[config.mk]
export PLATFORM = ihp-sg13g2
export DESIGN_NAME = branch_ctrl
export DESIGN_NICKNAME = d
export VERILOG_FILES = /design/src/rtl/branch_ctrl.sv
export SDC_FILE = /design/constraint.sdc
export NUM_CORES = 1
export LEC_CHECK = 0
export BUFFER_PORTS_ARGS = -buffer_cell sg13g2_buf_2
export CAP_MARGIN = 40
export CORE_UTILIZATION = 50
export CTS_BUF_LIST = sg13g2_buf_8
export DETAILED_ROUTE_END_ITERATION = 12
export PLACE_DENSITY = 0.78
export SLEW_MARGIN = 20
export SYNTH_ARGS = -nofsm -noshare
export SYNTH_HDL_FRONTEND = slang
export SYNTH_SLANG_ARGS = --single-unit
[constraint.sdc]
create_clock -name i_clk -period 1.25 [get_ports i_clk]
set_input_delay 0.125 -clock i_clk [delete_from_list [all_inputs] [get_ports i_clk]]
set_output_delay 0.125 -clock i_clk [all_outputs]
set_load 0.05 [all_outputs]
[src/rtl/branch_ctrl.sv]
// Branch/jump resolution controller: drives comparator select, PC redirect,
// front-end flush and wrong-path kill, plus saturating branch statistics.
module branch_ctrl #(
   parameter int FLUSH_CYCLES = 1,
   parameter int CNT_W        = 32
) (
   input  logic             i_clk,
   input  logic             i_rst,
   input  logic             i_ex_valid,
   input  logic             i_ex_is_branch,
   input  logic             i_ex_is_jump,
   input  logic [2:0]       i_ex_funct3,
   input  logic             i_br_taken,
   input  logic [31:0]      i_ex_target,
   input  logic             i_stall,
   input  logic             i_cnt_clr,
   output logic [2:0]       o_br_type,
   output logic             o_pc_sel,
   output logic [31:0]      o_pc_target,
   output logic             o_flush_if,
   output logic             o_ex_kill,
   output logic             o_br_illegal,
   output logic [CNT_W-1:0] o_branch_cnt,
   output logic [CNT_W-1:0] o_taken_cnt
);

   localparam logic [1:0] S_IDLE  = 2'd0;
   localparam logic [1:0] S_REDIR = 2'd1;
   localparam logic [1:0] S_FLUSH = 2'd2;

   localparam logic [1:0]       FLUSH_INIT = 2'(FLUSH_CYCLES - 1);
   localparam logic [CNT_W-1:0] CNT_MAX    = {CNT_W{1'b1}};

   logic [1:0]       r_state;
   logic [1:0]       w_state_nxt;
   logic [1:0]       r_cnt;
   logic [1:0]       w_cnt_nxt;
   logic [31:0]      r_pc_target;
   logic [CNT_W-1:0] r_branch_cnt;
   logic [CNT_W-1:0] r_taken_cnt;
   logic             w_legal;
   logic             w_resolve;
   logic             w_redirect;
   logic             w_br_count;

   // funct3 010/011 are reserved branch encodings
   assign w_legal    = (i_ex_funct3 != 3'b010) && (i_ex_funct3 != 3'b011);
   assign w_resolve  = (r_state == S_IDLE) && i_ex_valid && !i_stall;
   assign w_redirect = w_resolve &&
                       (i_ex_is_jump || (i_ex_is_branch && w_legal && i_br_taken));
   assign w_br_count = w_resolve && i_ex_is_branch && !i_ex_is_jump && w_legal;

   always_comb begin
      o_br_type = 3'b010;
      if (i_ex_is_branch && w_legal) begin
         o_br_type = i_ex_funct3;
      end else begin
         o_br_type = 3'b010;
      end
   end

   assign o_br_illegal = w_resolve && i_ex_is_branch && !i_ex_is_jump && !w_legal;

   always_comb begin
      w_state_nxt = r_state;
      w_cnt_nxt   = r_cnt;
      case (r_state)
         S_IDLE: begin
            if (w_redirect) begin
               w_state_nxt = S_REDIR;
            end else begin
               w_state_nxt = S_IDLE;
            end
         end
         S_REDIR: begin
            if (i_stall) begin
               w_state_nxt = S_REDIR;
            end else if (FLUSH_CYCLES == 1) begin
               w_state_nxt = S_IDLE;
               w_cnt_nxt   = 2'd0;
            end else begin
               w_state_nxt = S_FLUSH;
               w_cnt_nxt   = FLUSH_INIT;
            end
         end
         S_FLUSH: begin
            if (i_stall) begin
               w_state_nxt = S_FLUSH;
            end else if (r_cnt == 2'd1) begin
               w_state_nxt = S_IDLE;
               w_cnt_nxt   = 2'd0;
            end else begin
               w_cnt_nxt   = r_cnt - 2'd1;
            end
         end
         default: begin
            w_state_nxt = S_IDLE;
            w_cnt_nxt   = 2'd0;
         end
      endcase
   end

   always_ff @(posedge i_clk) begin
      if (i_rst) begin
         r_state     <= S_IDLE;
         r_cnt       <= 2'd0;
         r_pc_target <= 32'd0;
      end else begin
         r_state <= w_state_nxt;
         r_cnt   <= w_cnt_nxt;
         if (w_redirect) begin
            r_pc_target <= i_ex_target;
         end
      end
   end

   // Clear wins over increment; both counters stick at all-ones
   always_ff @(posedge i_clk) begin
      if (i_rst || i_cnt_clr) begin
         r_branch_cnt <= {CNT_W{1'b0}};
         r_taken_cnt  <= {CNT_W{1'b0}};
      end else begin
         if (w_br_count && (r_branch_cnt != CNT_MAX)) begin
            r_branch_cnt <= r_branch_cnt + {{(CNT_W-1){1'b0}}, 1'b1};
         end
         if (w_redirect && (r_taken_cnt != CNT_MAX)) begin
            r_taken_cnt <= r_taken_cnt + {{(CNT_W-1){1'b0}}, 1'b1};
         end
      end
   end

   assign o_pc_sel     = (r_state == S_REDIR);
   assign o_flush_if   = (r_state == S_REDIR) || (r_state == S_FLUSH);
   assign o_ex_kill    = (r_state == S_REDIR) || (r_state == S_FLUSH);
   assign o_pc_target  = r_pc_target;
   assign o_branch_cnt = r_branch_cnt;
   assign o_taken_cnt  = r_taken_cnt;

endmodule

* Word-level counts from Yosys, hierarchy flattened
Index checks and enable logic that the tools add are counted.
Storage, ports and cells: register bits after elaboration 100, input bits 43, output and inout port bits 103, word-level logic and storage cells 49
Operators by class: add/sub/neg operators 3, equality and inequality tests 10, mux-type cells 10, bitwise gates (word level) 1, reductions and logical operators 20
Operators by type and width (number):
- $add A32 B1 Y32 const B | 2
- $ne A32 B32 Y1 const B | 2
- $logic_and A1 B1 Y1 | 12
- $pmux W2 S3 | 2
- $mux W2 | 5
- $ne A3 B2 Y1 const B | 2
- $eq A2 B1 Y1 const B | 2
- $ne A2 B2 Y1 const B | 2
- $logic_not A1 Y1 | 3
- $logic_or A1 B1 Y1 | 3
- $mux W3 | 1
- $ne A3 B3 Y1 const B | 1
- $reduce_and A3 Y1 | 1
- $eq A2 B2 Y1 const B | 1
- $logic_not A2 Y1 | 1
- $mux W1 | 2
- $sub A2 B1 Y2 const B | 1
- $not A1 Y1 | 1

* Depth between registers and ports, before layout
Gate-level depths: netlist of the first run.
depth in word-level cells 8, mapped depth 9, depth with buffers taken out 5

* Worst setup path after synthesis of the first run
OpenSTA, ideal clock, no wires.
path kind register -> register, from register r_taken_cnt[13], in the netlist o_taken_cnt[13], to register r_taken_cnt[27], in the netlist o_taken_cnt[27], setup time 0.122 ns, data arrival time 1.431 ns, data required time 1.128 ns, slack -0.303 ns, stages on the path, launching flop included 9, buffers on the path 3, clock period less this slack 1.553 ns, cells stage by stage dfrbpq_1 and4_1 buf_2 and4_1 buf_1 nand4_1 buf_4 nor4_2 mux2_1
Between the ends: longest elaborated chain between the ends 2, elaborated cells between the ends (all ways) 3, those cells by class 1 x add/sub; 1 x eq/ne; 1 x reduce/logical
RTL lines:
- start, declared | line 40 | logic [CNT_W-1:0] r_taken_cnt;
- start signal, assigned | line 121 | r_taken_cnt <= {CNT_W{1'b0}};
- start signal, assigned | line 127 | r_taken_cnt <= r_taken_cnt + {{(CNT_W-1){1'b0}}, 1'b1};
- parallel branches: the longest is 2 deep, another holds $add A32 B1 Y32
Several ways; the timed one is not identified. A chain may end at the register's enable or synchronous reset.

* Final worst setup path of the first run
from register r_taken_cnt[9], in the netlist o_taken_cnt[9], to register r_taken_cnt[27], in the netlist o_taken_cnt[27]
The elaborated chain is that of the path after synthesis.

==> impl_results.rst, run 1 <==
.. list-table::
   :header-rows: 1

   * - Metric
     - Value
   * - Number of cells on the worst reg-to-reg path
     - 7
   * - Area share of the leading cell type in the synthesized netlist
     - 49.6%
   * - Total Neg Setup Slack
     - -2.42 ns
   * - Total CTS buffers
     - 17
   * - Critical Path, Cell by Cell
     - nand4_1 -> nor4_2 -> nand4_1 -> buf_4 -> buf_8 -> nor4_2 -> mux2_1
   * - Leading area contributor after synthesis
     - dfrbpq_1
   * - Final setup violation count
     - 50
   * - Average via count per standard cell
     - 5.46
   * - Period utilization
     - 108%
   * - Unique cell type count in the Yosys netlist
     - 31
   * - GPL Wtd Cong
     - between 0.5 and 0.6
   * - Well-Tap Cells
     - 0
   * - Number of rows created at floorplan
     - 36
   * - Instance count after placement with tap cells included
     - 967
   * - Max stage delay on crit path
     - 0.21 ns
   * - Number of instances in the synthesized netlist
     - between 600 and 700
   * - Number of buffer and inverter instances along the worst setup path
     - 2
   * - Most frequently used flop master after synthesis
     - dfrbpq_1
   * - Power density over the cells
     - between 400 and 500 nW/µm²
   * - Overflow after GRT
     - 0
   * - Final worst slack
     - -0.0940 ns
   * - Crit path time final
     - about 1.3 ns
   * - R2r startpoint
     - o_taken_cnt[9]
   * - Total DRC errors in the routed layout
     - 0
   * - Synthesized area divided by synthesized cell count
     - ~16 µm²
   * - Worst min-delay path class
     - input port to flop
   * - Fraction of layout cells with a size suffix above 1
     - 29.9%
   * - Clk_skew
     - roughly 0.0037 ns
   * - Pre-CTS worst setup slack
     - -0.158 ns
   * - Synth warn
     - 1
   * - Final hold vios
     - 0
   * - Maximum capacitance violations
     - 0
   * - Per-cell routed wire length
     - about 23 µm
   * - Buffer levels on the longest clock path
     - 2
   * - Clk sinks
     - 100
   * - Chip Height
     - around 180 µm
   * - Antenna violations before repair
     - 0
   * - Drt first pass iters
     - 4
   * - Total routed wirelength
     - 23.6 mm
   * - Clock network latency to the later pin of the worst-skew pair
     - about 0.23 ns
   * - Slew at the pin closest to its max-slew limit
     - 0.228 ns
   * - Max-fanout violation count
     - 1
   * - Starting density of the core
     - 51.8%
   * - Seq cells post-synth
     - 100
   * - Master of the slowest instance on the critical path
     - nor4_2
   * - Setup repair after global routing missed its margin
     - yes
   * - Count of buffers inserted at the top-level ports
     - between 100 and 150
   * - Final max-slew violation count
     - 0
   * - CP Data Arrival Time
     - between 1 and 1.5 ns
   * - Detailed Route Iter0 Violations
     - 328
   * - Cell depth of the worst hold path
     - 2
   * - Fraction of the yosys area taken by sequential cells
     - between 40% and 50%
   * - TritonCTS clock tree
     - done
   * - Number of vias in the routed layout
     - approximately 5600
   * - Pin count of the biggest net entering global routing
     - 17
   * - Beginning of the critical path
     - o_taken_cnt[9]
   * - H-tree levels
     - 4
   * - Commonest non-fill, non-tap cells in the layout
     - buf_2, buf_1, tiehi
   * - Die boundary width
     - between 150 and 200 µm
   * - HPWL Detailed
     - about 18 mm
   * - First-pass GRT wire length
     - approximately 37 mm
   * - Worst Path Required
     - between 1 and 1.5 ns
   * - Violated checks
     - fanout limit, setup timing
   * - Diodes inserted
     - 0
   * - Slew margin rel.
     - 90.9%
   * - Cell type group with the largest total delay on the critical path
     - simple AND/OR/NAND/NOR gates
   * - Top cells by area in the synthesized netlist
     - dfrbpq_1, a21oi_1, nand2_1
   * - Startpoint class of the critical path
     - flop
   * - Run status
     - complete, but fails checks
   * - Static power due to leakage
     - around 400 nW
   * - Category of the worst setup path capture point
     - flop
   * - Via count of the first global-routing pass
     - approximately 5700
   * - Number of nets at the end of the flow
     - roughly 1100
   * - Clk pin slew, worst setup/hold paths
     - 0.03 ns
   * - Source of the worst hold timing path
     - i_rst
   * - Core box area
     - ~19000 µm²
   * - Count of antenna-violating nets left after detailed routing
     - 0
   * - Die area
     - between 30000 and 40000 µm²
   * - Area growth from synthesis to layout
     - 42.3%
   * - IO Pins
     - ~150
   * - Critical Setup Path Class
     - flop to flop
   * - Global-route usage over all layers
     - 10.2%
   * - Final core utilization
     - 73.6%
   * - Fmax
     - approximately 740 MHz
   * - Most common cell after layout, fill and taps aside
     - buf_2
   * - Critical path peak fanout
     - 6
   * - WP depth
     - 7
   * - Final instance count without filler cells
     - a little over 1000
   * - Maximum vdd ir drop
     - 11400 µV
   * - Mapped cell area
     - between 9000 and 10000 µm²
   * - Root Buffer
     - buf_8
==> cell families (layout without fill, tap and decap cells) <==
kind of cell / after synthesis / in the layout / synth area share (%)
AND/OR/NAND/NOR: 323 / 323 / 30.5
XOR/XNOR: 1 / 1 / 0.147
flip-flops: 100 / 100 / 49.6
other: 1 / 100 / 0.0735
multiplexers: 30 / 30 / 5.51
AO/OA/AOI/OAI: 96 / 96 / 9.01
buffers and inverters: 71 / 383 / 5.11
==> state kept, by name, summed over array words and instances, names as in the netlist <==
register      flops
o_branch_cnt     32
o_pc_target      32
o_taken_cnt      32
r_cnt             2
r_state           2
==> cell type report <==
| cell class | instances | area [µm²] |
|---|---|---|
| Timing Repair Buffer | 328 | 3030 |
| Fill cell | 876 | 5030 |
| Clock inverter | 15 | 81.6 |
| Clock buffer | 17 | 401 |
| Inverter | 23 | 125 |
| Sequential cell | 100 | 4990 |
| Multi-Input combinational cell | 450 | 4700 |
| Tie cell | 100 | 726 |
==> final timing paths <==
kind                endpoint  slack [ns]
max          o_taken_cnt[27]       -0.09
min                 r_cnt[1]        0.06
max reg2reg  o_taken_cnt[27]       -0.09
min reg2reg  o_pc_target[20]        0.30
==> power by group <==
part,internal [mW],switching (mW)
clock,1.03,0.821
sequential,4.39,0.0134
combinational,0.148,0.271
==> metal layers <==
| metal | global-route usage, % | share of wire (%) | routed length, µm |
|---|---|---|---|
| Metal2 | 27.3 | 56 | 13200 |
| Metal3 | 14.7 | 40 | 9400 |
| Metal4 | 0.235 | 4.2 | 980 |
| Metal5 | 0 | 0.055 | 13 |
==> cells in the mapped netlist (4+ instances only) <==
cell type / count
or3_1: 15
nor2_1: 50
nor3_1: 24
and4_1: 13
or2_1: 4
nand3_1: 30
o21ai_1: 27
and2_1: 39
nand3b_1: 5
nor2b_1: 5
buf_1: 34
nand4_1: 25
nor4_1: 9
nor4_2: 4
and3_1: 10
buf_2: 13
inv_1: 23
a21oi_1: 65
dfrbpq_1: 100
nand2b_1: 4
nand2_1: 81
mux2_1: 30
==> through the flow <==
step                cell area (µm²)  hold WS (ns)  power [mW]
floorplan                     10800         0.231        4.67
global placement              13000         0.286        4.83
detailed placement            13000         0.292        4.84
CTS                           13700        0.0469        6.68
global route                  14000        0.0475        6.86
finish                        14000        0.0588        6.67
==> timing repair <==
| action | 4_1_cts | 5_1_grt |
|---|---|---|
| setup buffers | 19 | 17 |
| endpoints found under the setup margin | 45 | 97 |
| pin swaps | 21 | 48 |
| endpoints found under the hold margin | 0 | 0 |
| resized for setup | 21 | 38 |
| hold buffers | 0 | 0 |
Power figures use the tool's default switching activity.
==> run 2, diff against run 1 <==
--- a/config.mk
+++ b/config.mk
@@ -5,12 +5,13 @@
 export SDC_FILE = /design/constraint.sdc
 export NUM_CORES = 1
 export LEC_CHECK = 0
-export BUFFER_PORTS_ARGS = -buffer_cell sg13g2_buf_2
 export CAP_MARGIN = 40
 export CORE_UTILIZATION = 50
 export CTS_BUF_LIST = sg13g2_buf_8
 export DETAILED_ROUTE_END_ITERATION = 12
-export PLACE_DENSITY = 0.78
+export DONT_BUFFER_PORTS = 1
+export PLACE_DENSITY = 0.69
+export REMOVE_ABC_BUFFERS = 1
 export SLEW_MARGIN = 20
 export SYNTH_ARGS = -nofsm -noshare
 export SYNTH_HDL_FRONTEND = slang
==> run 2 against run 1 <==
  * The flow still finishes with violations (fanout limit, setup timing)
  * Hold slack lost 0.049 ns
  * Cell count fell by 8.7%
  * Cell area shrank 4.3%
  * Power shrank 0.85%
  * Clock power about the same
  * Critical path depth stayed put
  * Worst setup slack got worse by 0.053 ns
  * Count of clock-buffer cells in the layout did not move
  * Register-to-register slack got worse by 0.05 ns
  * Highest routed layer unchanged
==> impl_results.rst, run 2 (same netlist as run 1, synthesis figures left out) <==
.. list-table::
   :header-rows: 1

   * - Metric
     - Value
   * - Violated checks
     - fanout limit, setup timing
   * - Clk_skew
     - 0.00362 ns (-0.0000775 ns)
   * - Final core utilization
     - 70.5% (-3.1 points)
   * - Fmax
     - 716 MHz (-3.8%)
   * - Critical path peak fanout
     - 4 (-2)
   * - Pin count of the biggest net entering global routing
     - 37 (+20)
   * - Overall power
     - 6.61 mW (-0.85%)
   * - Placement-stage cell area
     - 11600 µm² (-11%)
   * - Category of the worst setup path capture point
     - flop
   * - Worst Path Required
     - 1.37 ns (about the same)
   * - Number of nets at the end of the flow
     - 976 (-8.2%)
   * - IO Pins
     - 146 (unchanged)
   * - Logic gate share of total power
     - 4.9% (-1.4 points)
   * - Source of the worst hold timing path
     - i_ex_target[28]
   * - Total CTS buffers
     - 17 (unchanged)
   * - Buffer levels on the longest clock path
     - 2 (unchanged)
   * - GPL Wtd Cong
     - 0.514 (-10%)
   * - Max stage delay on crit path
     - 0.22 ns (about the same)
   * - Total routed wirelength
     - 23.7 mm (+0.71%)
   * - Total Neg Setup Slack
     - -3.13 ns (-0.707 ns)
   * - Critical Setup Path Class
     - flop to flop
   * - Number of rows created at floorplan
     - 36 (unchanged)
   * - Drt first pass iters
     - 5 (+1)
   * - TritonCTS clock tree
     - done
   * - Most common cell after layout, fill and taps aside
     - buf_1
   * - Global-route usage over all layers
     - 10.1% (-0.096 points)
   * - Slew at the pin closest to its max-slew limit
     - 0.359 ns (+0.131 ns)
   * - Overflow after GRT
     - 0 (unchanged)
   * - Switching fraction of total power
     - 16.3% (-0.25 points)
   * - Startpoint class of the critical path
     - flop
   * - Fraction of layout cells with a size suffix above 1
     - 15.2% (-15 points)
   * - CP Data Arrival Time
     - 1.51 ns (+0.05 ns)
   * - Total DRC errors in the routed layout
     - 0 (unchanged)
   * - Max-fanout violation count
     - 1 (unchanged)
   * - Final max-slew violation count
     - 0 (unchanged)
   * - Cell type group with the largest total delay on the critical path
     - simple AND/OR/NAND/NOR gates
   * - Internal Power
     - 5.53 mW (-0.55%)
   * - Power density over the cells
     - 492 nW/µm² (+3.6%)
   * - Final hold vios
     - 0 (unchanged)
   * - R2r startpoint
     - o_taken_cnt[3]
   * - Starting density of the core
     - 51.8% (unchanged)
   * - Clock network latency to the later pin of the worst-skew pair
     - 0.23 ns (about the same)
   * - Power share of the sequential group
     - 67.4% (+1.4 points)
   * - Most prevalent standard cell on the critical path
     - nor4_2
   * - Clk pin slew, worst setup/hold paths
     - 0.03 ns (about the same)
   * - Area growth from synthesis to layout
     - 36.2%
   * - Well-Tap Cells
     - 0 (unchanged)
   * - Count of antenna-violating nets left after detailed routing
     - 0 (unchanged)
   * - Share of total power in the clock network
     - 27.6% (about the same)
   * - Via count of the first global-routing pass
     - 5131 (-9.9%)
   * - Number of cells on the worst reg-to-reg path
     - 7 (unchanged)
   * - Worst reg2reg endpoint
     - o_taken_cnt[27]
   * - Commonest non-fill, non-tap cells in the layout
     - buf_1, tiehi, dfrbpq_1
   * - Master of the slowest instance on the critical path
     - nand4_1
   * - First-pass GRT wire length
     - 35.5 mm (-3.5%)
   * - Core box area
     - 19100 µm² (unchanged)
   * - Worst Hold Endpoint
     - o_pc_target[28]
   * - Die area
     - 30800 µm² (unchanged)
   * - Cell depth of the worst hold path
     - 2 (unchanged)
   * - Maximum vdd ir drop
     - 16200 µV (+42%)
   * - Worst min-delay path class
     - input port to flop
   * - Chip Height
     - 176 µm (unchanged)
   * - Crit path time final
     - 1.40 ns (+0.0532 ns)
   * - Average via count per standard cell
     - 5.68 (+3.9%)
   * - Period utilization
     - 112% (+4.3 points)
   * - Maximum capacitance violations
     - 0 (unchanged)
   * - Pre-CTS worst setup slack
     - -0.164 ns (-0.00511 ns)
   * - Metal3 WL
     - 9.05 mm (-3.7%)
   * - Diodes inserted
     - 0 (unchanged)
   * - Reg2Reg Setup Slack
     - -0.15 ns (-0.05 ns)
   * - Final setup violation count
     - 50 (unchanged)
   * - Routed Metal4 length
     - 933 µm (-4.8%)
   * - Count of buffers inserted at the top-level ports
     - 0 (-100%)
   * - Critical Path, Cell by Cell
     - nand3_1 -> buf_1 -> nor4_2 -> nand4_1 -> buf_2 -> nor4_2 -> mux2_1
   * - Slew margin rel.
     - 85.7% (-5.2 points)
   * - HPWL Detailed
     - 17.0 mm (-6.4%)
   * - Number of buffer and inverter instances along the worst setup path
     - 2 (unchanged)
   * - Power dissipated by switching net loads
     - 1.08 mW (-2.4%)
   * - Run status
     - complete, but fails checks
   * - Final design instance area without fill
     - 13400 µm² (-4.3%)
   * - Clk sinks
     - 100 (unchanged)
   * - Static power due to leakage
     - 426 nW (+5.3%)
   * - Per-cell routed wire length
     - 25.2 µm (+10%)
   * - Sum of routed wire segments on Metal2
     - 13.8 mm (+4.4%)
   * - Setup repair after global routing missed its margin
     - yes
   * - Die boundary width
     - 176 µm (unchanged)
   * - Antenna violations before repair
     - 0 (unchanged)
   * - Number of vias in the routed layout
     - 5352 (-5.2%)
   * - Final worst slack
     - -0.147 ns (-0.0532 ns)
   * - Root Buffer
     - buf_8
   * - Detailed Route Iter0 Violations
     - 411 (+25%)
   * - H-tree levels
     - 4 (unchanged)
[run 2: through the flow]
step | cells | hold slack (ns)
floorplan | 673 | 0.178
global placement | 837 | 0.189
detailed placement | 837 | 0.193
CTS | 918 | 0.00240
global route | 943 | 0.000343
finish | 943 | 0.0103
[run 2: timing repair]
item,in CTS,in global routing
hold endpoints to repair,36,3
hold buffers,28,3
endpoints found under the setup margin,52,89
setup buffers,24,17
resized for setup,32,70
pin swaps,31,48
[run 2: worst reg2reg max path: cells and delay by family (launching register included)]
family                 cells  stage delay, ns
buffers and inverters      2            0.25
DFF                        1            0.18
muxes                      1            0.18
and+or+nand+nor            4            0.65
[run 2: worst max-delay path by stage]
stage	from	end	slack (ns)	cells after the start
6_report	o_taken_cnt[3]	o_taken_cnt[27]	-0.15	7
5_1_grt	o_taken_cnt[4]	o_taken_cnt[27]	-0.21	7
4_1_cts	o_taken_cnt[3]	o_taken_cnt[27]	-0.09	6
3_5_place_dp	o_taken_cnt[10]	o_taken_cnt[26]	-0.16	6
3_3_place_gp	o_taken_cnt[10]	o_taken_cnt[24]	-0.08	6
2_1_floorplan	o_taken_cnt[0]	o_taken_cnt[28]	-0.58	5
[run 2: final cells by class]
class	instances	area, µm²
repair buffers	241	2460
flip-flops and latches	100	4900
inverters	23	125
multi-input cells	450	4760
tie cells	100	726
clock buffers	17	401
clock inverters	12	65.3
fillers	923	5630
[run 2: layer usage]
metal | vias up | share of wire [%] | global-route usage (%)
Metal4 | 2 | 3.9 | 0.161
Metal5 | - | 0.013 | 0
Metal1 | 2769 | - | -
Metal2 | 2399 | 58 | 28.2
Metal3 | 182 | 38 | 13.7
[run 2: power groups by stage]
| stage | sequential [mW] | clock (mW) | combinational, mW |
|---|---|---|---|
| final | 4.46 | 1.83 | 0.326 |
| after global routing | 4.46 | 2.00 | 0.358 |
| after CTS | 4.46 | 1.88 | 0.286 |
| after detailed placement | 4.50 | 0 | 0.220 |
| after global placement | 4.50 | 0 | 0.213 |
| after floorplan | 4.50 | 0 | 0.141 |
==> run 3, diff against run 2 <==
--- a/config.mk
+++ b/config.mk
@@ -10,7 +10,7 @@
 export CTS_BUF_LIST = sg13g2_buf_8
 export DETAILED_ROUTE_END_ITERATION = 12
 export DONT_BUFFER_PORTS = 1
-export PLACE_DENSITY = 0.69
+export PLACE_DENSITY = 0.66
 export REMOVE_ABC_BUFFERS = 1
 export SLEW_MARGIN = 20
 export SYNTH_ARGS = -nofsm -noshare
==> constraint.sdc (replaced) <==
create_clock -name i_clk -period 1.5 [get_ports i_clk]
set_input_delay 0.15 -clock i_clk [delete_from_list [all_inputs] [get_ports i_clk]]
set_output_delay 0.15 -clock i_clk [all_outputs]
set_load 0.05 [all_outputs]
==> run 3 against run 2 <==
  * The run ends with fanout limit unresolved
  * Sequential share of layout area grew 5.2 points
  * Cell area shrank 13%
  * Global-route usage shrank 0.99 points
  * Via count shrank 9.3%
  * Count of clock-buffer cells in the layout is the same
  * Die area is the same
  * Sequential power shrank 17%
  * Largest cell class unchanged
==> impl_results.rst, run 3 (same netlist as run 1, synthesis figures left out) <==
.. list-table::
   :header-rows: 1

   * - Metric
     - Value
   * - Cell depth of the worst hold path
     - 2 (unchanged)
   * - Number of nets at the end of the flow
     - 874 (-10%)
   * - Slew at the pin closest to its max-slew limit
     - 0.441 ns (+0.0821 ns)
   * - Total DRC errors in the routed layout
     - 0 (unchanged)
   * - CP Data Arrival Time
     - 1.50 ns (about the same)
   * - Final hold vios
     - 0 (unchanged)
   * - Metal3 WL
     - 8.41 mm (-7.1%)
   * - Critical path peak fanout
     - 8 (+4)
   * - Commonest non-fill, non-tap cells in the layout
     - buf_1, dfrbpq_1, tiehi
   * - Overflow after GRT
     - 0 (unchanged)
   * - Total Neg Setup Slack
     - 0 ns (+3.13 ns)
   * - Final max-slew violation count
     - 0 (unchanged)
   * - Sum of routed wire segments on Metal2
     - 12.0 mm (-13%)
   * - Die boundary width
     - 176 µm (unchanged)
   * - Total routed wirelength
     - 20.9 mm (-12%)
   * - Max stage delay on crit path
     - 0.28 ns (+0.06 ns)
   * - Root Buffer
     - buf_8
   * - First-pass GRT wire length
     - 32.3 mm (-9.1%)
   * - Number of buffer and inverter instances along the worst setup path
     - 2 (unchanged)
   * - HPWL Detailed
     - 16.6 mm (-2.7%)
   * - Final worst slack
     - 0.0903 ns (+0.238 ns)
   * - Worst Hold Endpoint
     - o_pc_target[2]
   * - Period utilization
     - 94.0% (-18 points)
   * - Drt first pass iters
     - 4 (-1)
   * - Final setup violation count
     - 0 (-100%)
   * - Total CTS buffers
     - 17 (unchanged)
   * - Most prevalent standard cell on the critical path
     - buf_1
   * - Overall power
     - 5.44 mW (-18%)
   * - Static power due to leakage
     - 494 nW (+16%)
   * - Maximum vdd ir drop
     - 6910 µV (-57%)
   * - Source of the worst hold timing path
     - i_ex_target[2]
   * - Cell type group with the largest total delay on the critical path
     - simple AND/OR/NAND/NOR gates
   * - Master of the slowest instance on the critical path
     - and3_1
   * - Maximum capacitance violations
     - 0 (unchanged)
   * - Starting density of the core
     - 51.8% (unchanged)
   * - Category of the worst setup path capture point
     - flop
   * - Core box area
     - 19100 µm² (unchanged)
   * - Power density over the cells
     - 462 nW/µm² (-5.9%)
   * - Clk pin slew, worst setup/hold paths
     - 0.03 ns (about the same)
   * - TritonCTS clock tree
     - done
   * - Per-cell routed wire length
     - 24.8 µm (-1.5%)
   * - Fraction of layout cells with a size suffix above 1
     - 4.76% (-10 points)
   * - Critical Path, Cell by Cell
     - nand3_1 -> buf_1 -> nor3_2 -> and3_1 -> buf_1 -> a21oi_1 -> nor3_1
   * - Buffer levels on the longest clock path
     - 2 (unchanged)
   * - Startpoint class of the critical path
     - flop
   * - Pre-CTS worst setup slack
     - 0.101 ns (+0.264 ns)
   * - Pin count of the biggest net entering global routing
     - 36 (-2.7%)
   * - Well-Tap Cells
     - 0 (unchanged)
   * - Reg2Reg Setup Slack
     - 0.09 ns (+0.24 ns)
   * - Number of rows created at floorplan
     - 36 (unchanged)
   * - Area growth from synthesis to layout
     - 19.1%
   * - GPL Wtd Cong
     - 0.536 (+4.4%)
   * - Slew margin rel.
     - 82.4% (-3.3 points)
   * - Run status
     - complete, but fails checks
   * - IO Pins
     - 146 (unchanged)
   * - Antenna violations before repair
     - 0 (unchanged)
   * - Clk sinks
     - 100 (unchanged)
   * - Worst reg2reg endpoint
     - o_branch_cnt[3]
   * - Worst Path Required
     - 1.59 ns (+0.22 ns)
   * - Max layer used
     - Metal4
   * - H-tree levels
     - 4 (unchanged)
   * - Crit path time final
     - 1.41 ns (+0.0125 ns)
   * - Average via count per standard cell
     - 5.77 (+1.7%)
   * - Max-fanout violation count
     - 1 (unchanged)
   * - Clock network latency to the later pin of the worst-skew pair
     - 0.23 ns (about the same)
   * - Violated checks
     - fanout limit
   * - Global-route usage over all layers
     - 9.11% (-0.99 points)
   * - Routed Metal4 length
     - 420 µm (-55%)
   * - Die area
     - 30800 µm² (unchanged)
   * - Chip Height
     - 176 µm (unchanged)
   * - Count of buffers inserted at the top-level ports
     - 0 (unchanged)
   * - Critical Setup Path Class
     - flop to flop
   * - R2r startpoint
     - o_branch_cnt[13]
   * - Fmax
     - 709 MHz (-0.89%)
   * - Via count of the first global-routing pass
     - 4785 (-6.7%)
   * - Detailed Route Iter0 Violations
     - 209 (-49%)
   * - Most common cell after layout, fill and taps aside
     - buf_1
   * - Number of vias in the routed layout
     - 4855 (-9.3%)
   * - Number of cells on the worst reg-to-reg path
     - 7 (unchanged)
   * - Worst min-delay path class
     - input port to flop
   * - Clk_skew
     - 0.00703 ns (+0.00341 ns)
   * - Count of antenna-violating nets left after detailed routing
     - 0 (unchanged)
   * - Diodes inserted
     - 0 (unchanged)
-- run 3: how the worst max path moves through the flow --
stage / from / endpoint / slack (ns) / cells past startpoint
2_1_floorplan: o_taken_cnt[0] / o_taken_cnt[28] / -0.33 / 5
6_report: o_branch_cnt[13] / o_branch_cnt[3] / 0.09 / 7
4_1_cts: o_taken_cnt[5] / o_taken_cnt[29] / 0.08 / 6
3_5_place_dp: o_taken_cnt[2] / o_taken_cnt[17] / 0.10 / 8
5_1_grt: o_branch_cnt[2] / o_branch_cnt[19] / -0.01 / 6
3_3_place_gp: o_taken_cnt[24] / o_taken_cnt[6] / 0.12 / 6
-- run 3: power by group --
group          switching [mW]  internal (mW)
clock network           0.681          0.851
registers              0.0660           3.65
logic                   0.142         0.0488
-- run 3: metal layers --
metal | vias to the layer above | track usage, %
Metal1 | 2561 | -
Metal2 | 2211 | 25.0
Metal3 | 83 | 12.9
Metal4 | 0 | 0
Metal5 | - | 0
-- run 3: worst register-to-register path, delay by kind of cell, from the launching register on --
kind,cells,stage delay (ns)
compound gates,1,0.08
buf+inv,2,0.29
flops,1,0.18
simple gates,4,0.71
-- run 3: layout make-up --
type,instances,area [µm²]
Tie cell,100,726
Multi-Input combinational cell,450,4470
Fill cell,1040,7320
Inverter,23,125
Sequential cell,100,4900
Timing Repair Buffer,139,1070
Clock buffer,17,401
Clock inverter,12,65.3
-- run 3: timing repair --
| action | CTS | global route |
|---|---|---|
| endpoints found under the setup margin | 0 | 20 |
| setup buffers | 0 | 6 |
| hold buffers | 2 | 0 |
| gates resized for setup | 0 | 6 |
| endpoints found under the hold margin | 35 | 0 |
-- run 3: metrics by stage --
stage | hold slack [ns] | area (µm²) | instances | utilization [%]
final | 0.0199 | 11800 | 841 | 61.6
after global routing | -0.000147 | 11800 | 841 | 61.6
after CTS | 0.00646 | 11700 | 830 | 61.1
after detailed placement | 0.217 | 11200 | 799 | 58.5
after global placement | 0.215 | 11200 | 799 | 58.5
after floorplan | 0.203 | 10200 | 673 | -
